File: src/rtl/dft_bin_scheduler_pkg.sv
// Shared types, widths and the saturating helper for the DFT bin scheduler.
package dft_pkg;

    localparam int BIN_W    = 5;
    localparam int SAMPLE_W = 16;
    localparam int MAG_W    = 32;

    typedef enum logic [1:0] {
        IDLE,
        ISSUE,
        DRAIN,
        ADVANCE
    } state_t;

    // Clamp a 33-bit unsigned result to the 32-bit accumulator range.
    function automatic logic [MAG_W-1:0] sat32(input logic [MAG_W:0] value);
        return value[MAG_W] ? {MAG_W{1'b1}} : value[MAG_W-1:0];
    endfunction

endpackage

File: src/rtl/dft_bin_scheduler_if.sv
// Sample intake, multiplier/table and result signals between the scheduler and its environment.
interface dft_bin_scheduler_if;
    import dft_pkg::*;

    logic signed [SAMPLE_W-1:0] inSample;
    logic                       sampleValid;
    logic                       sampleReady;
    logic                       sampleDropped;
    logic [BIN_W-1:0]           bin;
    logic signed [SAMPLE_W-1:0] multSample;
    logic [MAG_W-1:0]           magnitude;
    logic                       enableIncr;
    logic [BIN_W-1:0]           outBin;
    logic [MAG_W-1:0]           outValue;
    logic                       outValid;
    logic                       frameDone;

    modport master (
        input  inSample, sampleValid, magnitude,
        output sampleReady, sampleDropped, bin, multSample, enableIncr,
        output outBin, outValue, outValid, frameDone
    );

    modport slave (
        output inSample, sampleValid, magnitude,
        input  sampleReady, sampleDropped, bin, multSample, enableIncr,
        input  outBin, outValue, outValid, frameDone
    );

endinterface

File: src/rtl/dft_bin_scheduler_accum.sv
// Leaky accumulator update for one bin: acc - (acc >> DECAY_SHIFT) + (magnitude >> MAG_SHIFT), saturated.
module dft_bin_accum
    import dft_pkg::*;
#(
    parameter int DECAY_SHIFT = 4,
    parameter int MAG_SHIFT   = 2
) (
    input  logic [MAG_W-1:0] acc,
    input  logic [MAG_W-1:0] magnitude,
    output logic [MAG_W-1:0] acc_new
);

    logic [MAG_W-1:0] leaked;
    logic [MAG_W:0]   sum;

    always_comb begin
        leaked  = acc - (acc >> DECAY_SHIFT);
        sum     = {1'b0, leaked} + {1'b0, magnitude >> MAG_SHIFT};
        acc_new = sat32(sum);
    end

endmodule

File: src/rtl/dft_bin_scheduler.sv
// Walks every DFT bin once per accepted sample, folding the shared multiplier output
// into a per-bin leaky accumulator and reporting each updated value.
module dft_bin_scheduler
    import dft_pkg::*;
#(
    parameter int NUM_BINS    = 24,
    parameter int DECAY_SHIFT = 4,
    parameter int MAG_SHIFT   = 2
) (
    input  logic clk,
    input  logic rst,
    dft_bin_scheduler_if.master bus
);

    localparam logic [BIN_W-1:0] LAST_BIN = BIN_W'(NUM_BINS - 1);

    state_t           state, state_nxt;
    logic [BIN_W-1:0] bin_q, bin_nxt;
    logic             drain_q, drain_nxt;
    logic             accept;

    logic [MAG_W-1:0] acc [NUM_BINS];
    logic             pipe_valid;
    logic [BIN_W-1:0] pipe_bin;
    logic [MAG_W-1:0] acc_rd;
    logic [MAG_W-1:0] acc_new;

    always_ff @(posedge clk) begin
        if (rst) begin
            state   <= IDLE;
            bin_q   <= '0;
            drain_q <= 1'b0;
        end else begin
            state   <= state_nxt;
            bin_q   <= bin_nxt;
            drain_q <= drain_nxt;
        end
    end

    always_comb begin
        state_nxt       = state;
        bin_nxt         = bin_q;
        drain_nxt       = 1'b0;
        accept          = 1'b0;
        bus.sampleReady = (state == IDLE);
        bus.enableIncr  = (state == ADVANCE);
        bus.frameDone   = (state == ADVANCE);
        bus.bin         = bin_q;
        unique case (state)
            IDLE: begin
                bin_nxt = '0;
                if (bus.sampleValid) begin
                    accept    = 1'b1;
                    state_nxt = ISSUE;
                end
            end
            ISSUE: begin
                if (bin_q == LAST_BIN) begin
                    bin_nxt   = '0;
                    state_nxt = DRAIN;
                end else begin
                    bin_nxt = bin_q + 1'b1;
                end
            end
            DRAIN: begin
                // drain_q marks the second of the two drain cycles
                if (drain_q) state_nxt = ADVANCE;
                else         drain_nxt = 1'b1;
            end
            ADVANCE: state_nxt = IDLE;
            default: state_nxt = IDLE;
        endcase
    end

    // The table output for a bin arrives one cycle after the bin is issued.
    assign acc_rd = acc[pipe_bin];

    dft_bin_accum #(
        .DECAY_SHIFT (DECAY_SHIFT),
        .MAG_SHIFT   (MAG_SHIFT)
    ) u_accum (
        .acc       (acc_rd),
        .magnitude (bus.magnitude),
        .acc_new   (acc_new)
    );

    always_ff @(posedge clk) begin
        if (rst) begin
            bus.multSample    <= '0;
            bus.sampleDropped <= 1'b0;
            bus.outValid      <= 1'b0;
            bus.outBin        <= '0;
            bus.outValue      <= '0;
            pipe_valid        <= 1'b0;
            pipe_bin          <= '0;
        end else begin
            if (accept) bus.multSample <= bus.inSample;
            bus.sampleDropped <= bus.sampleValid && (state != IDLE);
            pipe_valid        <= (state == ISSUE);
            pipe_bin          <= bin_q;
            bus.outValid      <= pipe_valid;
            if (pipe_valid) begin
                bus.outBin   <= pipe_bin;
                bus.outValue <= acc_new;
            end
        end
    end

    always_ff @(posedge clk) begin
        if (rst) begin
            for (int i = 0; i < NUM_BINS; i++) acc[i] <= '0;
        end else if (pipe_valid) begin
            acc[pipe_bin] <= acc_new;
        end
    end

endmodule

File: src/flat_wrapper.sv
// flat-port wrapper written by rule: the top's interface ports become plain ports
module dft_bin_scheduler_flat import dft_pkg::*;
#(
    parameter int NUM_BINS    = 24,
    parameter int DECAY_SHIFT = 4,
    parameter int MAG_SHIFT   = 2
)
  (clk, rst, bus_inSample, bus_sampleValid, bus_magnitude, bus_sampleReady, bus_sampleDropped, bus_bin, bus_multSample, bus_enableIncr, bus_outBin, bus_outValue, bus_outValid, bus_frameDone);
  dft_bin_scheduler_if bus_i ();
  input  logic clk;
  input  logic rst;
  input wire logic [$bits(bus_i.inSample)-1:0] bus_inSample;
  input wire logic [$bits(bus_i.sampleValid)-1:0] bus_sampleValid;
  input wire logic [$bits(bus_i.magnitude)-1:0] bus_magnitude;
  output wire logic [$bits(bus_i.sampleReady)-1:0] bus_sampleReady;
  output wire logic [$bits(bus_i.sampleDropped)-1:0] bus_sampleDropped;
  output wire logic [$bits(bus_i.bin)-1:0] bus_bin;
  output wire logic [$bits(bus_i.multSample)-1:0] bus_multSample;
  output wire logic [$bits(bus_i.enableIncr)-1:0] bus_enableIncr;
  output wire logic [$bits(bus_i.outBin)-1:0] bus_outBin;
  output wire logic [$bits(bus_i.outValue)-1:0] bus_outValue;
  output wire logic [$bits(bus_i.outValid)-1:0] bus_outValid;
  output wire logic [$bits(bus_i.frameDone)-1:0] bus_frameDone;
  assign bus_i.inSample = bus_inSample;
  assign bus_i.sampleValid = bus_sampleValid;
  assign bus_i.magnitude = bus_magnitude;
  assign bus_sampleReady = bus_i.sampleReady;
  assign bus_sampleDropped = bus_i.sampleDropped;
  assign bus_bin = bus_i.bin;
  assign bus_multSample = bus_i.multSample;
  assign bus_enableIncr = bus_i.enableIncr;
  assign bus_outBin = bus_i.outBin;
  assign bus_outValue = bus_i.outValue;
  assign bus_outValid = bus_i.outValid;
  assign bus_frameDone = bus_i.frameDone;
  dft_bin_scheduler #(.NUM_BINS(NUM_BINS), .DECAY_SHIFT(DECAY_SHIFT), .MAG_SHIFT(MAG_SHIFT)) u_core (.clk(clk), .rst(rst), .bus(bus_i));
endmodule
File: config.mk
export PLATFORM = asap7
export DESIGN_NAME = dft_bin_scheduler_flat
export DESIGN_NICKNAME = d
export VERILOG_FILES = /design/src/rtl/dft_bin_scheduler_pkg.sv /design/src/rtl/dft_bin_scheduler_if.sv /design/src/rtl/dft_bin_scheduler_accum.sv /design/src/rtl/dft_bin_scheduler.sv /design/src/flat_wrapper.sv
export SDC_FILE = /design/constraint.sdc
export NUM_CORES = 2
export LEC_CHECK = 0
export BUFFER_PORTS_ARGS = -buffer_cell BUFx4_ASAP7_75t_R
export CAP_MARGIN = 20
export CORE_MARGIN = 1
export CORE_UTILIZATION = 55
export CORNER = TC
export CTS_CLUSTER_SIZE = 20
export DETAILED_ROUTE_END_ITERATION = 12
export PLACE_DENSITY = 0.74
export SLEW_MARGIN = 0
export SYNTH_ARGS = -nofsm -noshare
export SYNTH_HDL_FRONTEND = slang
export SYNTH_SLANG_ARGS = --single-unit
File: constraint.sdc
# times in ps, capacitances in fF
create_clock -name clk -period 2650 [get_ports clk]
set_input_delay 397.5 -clock clk [delete_from_list [all_inputs] [get_ports clk]]
set_output_delay 397.5 -clock clk [all_outputs]
set_load 2 [all_outputs]
## Word-level counts from Yosys, hierarchy flattened

Memory sizes are Yosys's and may differ from the RTL's. A register that Yosys moved wholly into a read port is not among the register bits.
Index checks and enable logic that the tools add are counted.

- Bits in writable memories: 768
- Input bits: 51
- Flip-flop bits (word level): 69
- Logic and storage cells: 48
- Memories kept: 1
- Output and inout bits: 63

- Bitwise operators: 1
- Multiplexer cells: 19
- Reduce and logical (&&, ||, !) cells: 7
- Add/subtract/negate cells: 3
- Equal/unequal tests: 7

Memory list:

| name | words | width | rd ports | clocked after Yosys merged registers in | wr ports | line | RTL |
|---|---|---|---|---|---|---|---|
| u_core.acc | 24 | 32 | 1 | 1 | 24 | dft_bin_scheduler.sv:22 | `logic [MAG_W-1:0] acc [NUM_BINS];` |

Operator list:

| cell | count |
|---|---|
| 2-to-1 mux 32 bit | 2 |
| adder 32 x 30 -> 33 bit | 1 |
| OR reduction 32 bit | 1 |
| subtractor 32 x 28 -> 32 bit | 1 |
| 2-to-1 mux 5 bit | 3 |
| case mux 5 bit (2 select lines) | 1 |
| 2-to-1 mux 1 bit | 9 |
| case mux 2 bit (4 select lines) | 1 |
| 2-to-1 mux 2 bit | 3 |
| adder 5 x 1 -> 5 bit (second input constant) | 1 |
| == test 5 bit (second input constant) | 1 |
| == test 2 bit (second input constant) | 2 |
| != test 2 x 1 -> 1 bit (second input constant) | 2 |
| nonzero test 2 bit | 2 |
| AND reduction 3 bit | 1 |
| == test 2 x 1 -> 1 bit (second input constant) | 1 |
| zero test 2 bit | 1 |
| != test 2 bit (second input constant) | 1 |
| OR reduction 2 bit | 1 |
| logical AND 1 bit | 1 |
| inverter 1 bit | 1 |

## Logic depth before layout (Yosys ltp)

- Depth in word-level cells: 5
- Gate-level depth with buffers: 29
- Mapped depth without buffers: 24

## Cells and area by module

Synthesis repeated with hierarchy kept, for this count alone.

- Cells, all modules: 6507
- Area total of the unflattened synthesis: 835.565 sq um

Modules (own cells, without submodules):

| module | cells each | sequential area each (sq um) | area an instance (sq um) | times used |
|---|---|---|---|---|
| dft_bin_scheduler | 5756 | 318.719 | 751.555 | 1 |
| dft_bin_accum | 751 | 0.000 | 84.010 | 1 |

## Worst setup path before layout

OpenSTA, ideal clock, no wires.

- Path type: input -> register
- Start point: input bus_magnitude[2]
- End point: memory u_core.acc[17][1]
- Arrival: 970.8 ps
- Cell stages on the path: 19
- Slack: 1658.0 ps
- Library setup time: 21.1 ps
- Path through: NAND2x1 -> FAx1 -> AND4x1 -> AOI211x1 -> OR5x1 -> OA21x2 -> AND5x1 -> OR5x1 -> AO211x2 -> AO221x1 -> AND2x2 -> AOI211x1 -> AO21x2 -> AND2x4 -> BUFx6f -> BUFx3 -> NOR2x2 -> BUFx4f -> OAI21x1

RTL lines:

| item | line | RTL |
|---|---|---|
| from (decl) | flat_wrapper.sv:14 | `input wire logic [$bits(bus_i.magnitude)-1:0] bus_magnitude;` |
| to (decl) | dft_bin_scheduler.sv:22 |  |

==> reports/qor.yml <==
outcome:
  status: "finished with violations"
  violations: "max-slew violations"
critical_path:
  critPathRequiredTime_ps: 2740
  cp_max_fo: 126
  crit_arrival_ps: 1743
  r2r_cells: 22
  ff2ff_setup_slack_ps: 997
  cp_slowest_stage_delay_ps: 133
  worst_setup_path_start_kind: "flip-flop"
  reg2reg_from: "u_core.pipe_bin[1]"
  critPathMostFrequentCell: "BUFx10"
  path_depth: 22
  timing.rr.end: "u_core.acc[10][25]"
  crit_type: "reg2reg"
  crit_family: "simple AND/OR/NAND/NOR gates"
  endpoint_kind: "flip-flop"
  crit_chain: "BUFx10 > BUFx10 > BUFx10 > BUFx24 > NAND2x1 > AO33x2 > OR5x1 > OR4x1 > XOR2x2 > AND4x1 > AOI221x1 > OA211x2 > OR4x1 > OR3x1 > AO221x1 > AND2x2 > AOI211x1 > AO21x2 > AND2x4 > NOR2x1 > BUFx3 > OAI21x1"
  crit_slowest_cell: "NOR2x1"
  path_buf_inv: 5
layout:
  area_delta_synth_final_pct: 1.23
  n_antenna_cell: 0
  final_common_cell: "DFFHQNx1"
  nNetsFinal: 6131
  final_core_util_pct: 55.8
  layout-drive-gt1-share_pct: 28.5
  final_cell_mix: "DFFHQNx1 (1090), NAND2x1 (819), OA21x2 (689), OAI21x1 (664), OR3x1 (418)"
timing:
  hold_viol: 0
  max_freq_mhz: 605
  tns_ps: 0
  setup_violations: 0
  rsz0062_at_grt: "no"
  tightest_slew_ps: 361
  finalMaxSlewViolations: 72
  fin_skew_ps: 15.5
  fin_crit_ps: 1653
  holdWs_ps: 54.7
  post-route-period-util_pct: 62.4
  slew_headroom_pct: -12.8
logic_synthesis:
  syn_nets: 6432
  async_flop_share_pct: 0
  syn_area_um2: 824
  ys_seq_area_share_pct: 38.7
  syn_avg_cell_area_um2: 0.129
  ys.flop_type: "DFFHQNx1"
  yosys_warnings: 1
  ys_ff_latch: 1093
  ys_types: 49
  synthCells: 6378
routing:
  drt-pass1-iter-count: 5
  drt_iter0_markers: 1598
  routedWlPerCell_um: 3.61
  wl_um: 23300
  vias: 61300
  vias_per_cell: 9.50
  postRouteAntennaNets: 0
  drc_errors: 0
worst_hold_path:
  hold_path.startpoint: "u_core.acc[30][7]"
  min_to: "u_core.acc[30][7]"
  min_path_cells: 1
  hold_class: "reg2reg"
die:
  core_area_um2: 1490
  die_width_um: 40.7
  rows: 143
  die_y_um: 40.7
  fp.dieArea_um2: 1660
  io_pins: 114
  start_util_pct: 55.2
pwr:
  leakagePower_nw: 869
  vdd_drop_max_mv: 5.04
  power.density_nw_per_um2: 2550
clock_tree:
  postCtsSetupBuffers: 0
  cts.sinks: 1093
  clkTransAtPathRegs_ps: 16
  cts_tree: "done"
  clk_latency_ps: 119
  clock-root-buffer: "BUFx8"
  ctsResizeCount: 0
  cts_buffer_depth: 3
  htree_levels: 2
  ctsHoldBuffers: 0
  numCtsBuffers: 61
global_route:
  track_usage_pct: 16.2
  grt_pass1_vias: 51000
  grt_max_degree: 167
  gr-total-overflow: 0
  grt_pass1_wl_um: 32700
placement:
  place.gp.congestion: 0.603
  port_buffers: 111
  dpl.hpwl_um: 14100
run:
  cap_viol_max_count: 0
## flip-flops by register name, indices dropped and copies added, names as in the netlist
signal,cells
u_core.acc,1024
u_core.bus.outValue,32
u_core.bus.multSample,16
u_core.bus.bin,5
u_core.bus.outBin,5
u_core.pipe_bin,5
u_core.state,2
u_core.bus.outValid,1
u_core.bus.sampleDropped,1
u_core.drain_q,1
u_core.pipe_valid,1
## where the power goes
| part | switching, mW | total (mW) | internal [mW] |
|---|---|---|---|
| registers | 0.00548 | 0.508 | 0.502 |
| logic | 0.947 | 1.28 | 0.332 |
| clock network | 0.171 | 0.338 | 0.166 |
## cell type report
cell class	count	area (µm²)
Tap cell	358	10.4
Fill cell	7419	659
Timing Repair Buffer	214	22.6
Clock inverter	3	0.598
Sequential cell	1093	319
Inverter	416	18.4
Clock buffer	81	21.0
Multi-Input combinational cell	4291	442
## worst register-to-register path, stage delays in order, from the launching register on
cell	delay (ps)
DFFHQNx3	124
BUFx10	69
BUFx10	208
BUFx10	110
BUFx24	77
NAND2x1	57
AO33x2	45
OR5x1	51
OR4x1	71
XOR2x2	72
AND4x1	44
AOI221x1	52
OA211x2	72
OR4x1	38
OR3x1	35
AO221x1	38
AND2x2	28
AOI211x1	29
AO21x2	53
AND2x4	84
NOR2x1	156
BUFx3	80
OAI21x1	33
## stage by stage
| step | setup slack [ps] | instance area [µm²] | total power [mW] | cells |
|---|---|---|---|---|
| 2_1_floorplan | 1658 | 824 | 1.63 | 6378 |
| 3_3_place_gp | 1183 | 811 | 1.77 | 6369 |
| 3_5_place_dp | 1182 | 811 | 1.78 | 6369 |
| 4_1_cts | 1178 | 832 | 2.10 | 6453 |
| 5_1_grt | 1048 | 834 | 2.16 | 6456 |
| 6_report | 997 | 834 | 2.12 | 6456 |
## how the worst max path moves through the flow
stage                       startpoint                  to
floorplan             bus_magnitude[2]   u_core.acc[17][1]
global placement    u_core.pipe_bin[1]  u_core.acc[14][25]
detailed placement  u_core.pipe_bin[1]  u_core.acc[14][25]
CTS                 u_core.pipe_bin[1]  u_core.acc[12][25]
global route        u_core.pipe_bin[1]  u_core.acc[10][25]
finish              u_core.pipe_bin[1]  u_core.acc[10][25]
## cells by family after synthesis
group / Yosys count / share of synthesized area [%]
adder cells (fa/ha/maj): 47 / 0.775
flip-flops: 1093 / 38.7
AND/OR/NAND/NOR: 1822 / 19.9
AO/OA/AOI/OAI: 2325 / 31.1
buffers and inverters: 994 / 7.65
XOR/XNOR: 97 / 1.89
## metal layers
layer / global-route usage [%] / routed length (µm)
M7: 0 / 0
M6: 0 / 16
M4: 5.57 / 3870
M5: 3.17 / 706
M3: 32.5 / 11000
M2: 38.2 / 7690
## Yosys cell counts (102+ instances only)
| cell type | count | area [µm²] |
|---|---|---|
| BUFx2 | 494 | 36.0 |
| INVx1 | 414 | 18.1 |
| AND2x2 | 159 | 13.9 |
| AO32x1 | 102 | 11.9 |
| OR3x1 | 418 | 36.6 |
| OA21x2 | 689 | 70.3 |
| OA211x2 | 261 | 30.4 |
| NOR2x1 | 166 | 14.5 |
| NAND2x1 | 819 | 71.6 |
| OAI21x1 | 664 | 77.4 |
| DFFHQNx1 | 1093 | 319 |
| AO21x1 | 404 | 35.3 |
(Power assumes the default switching activity.)
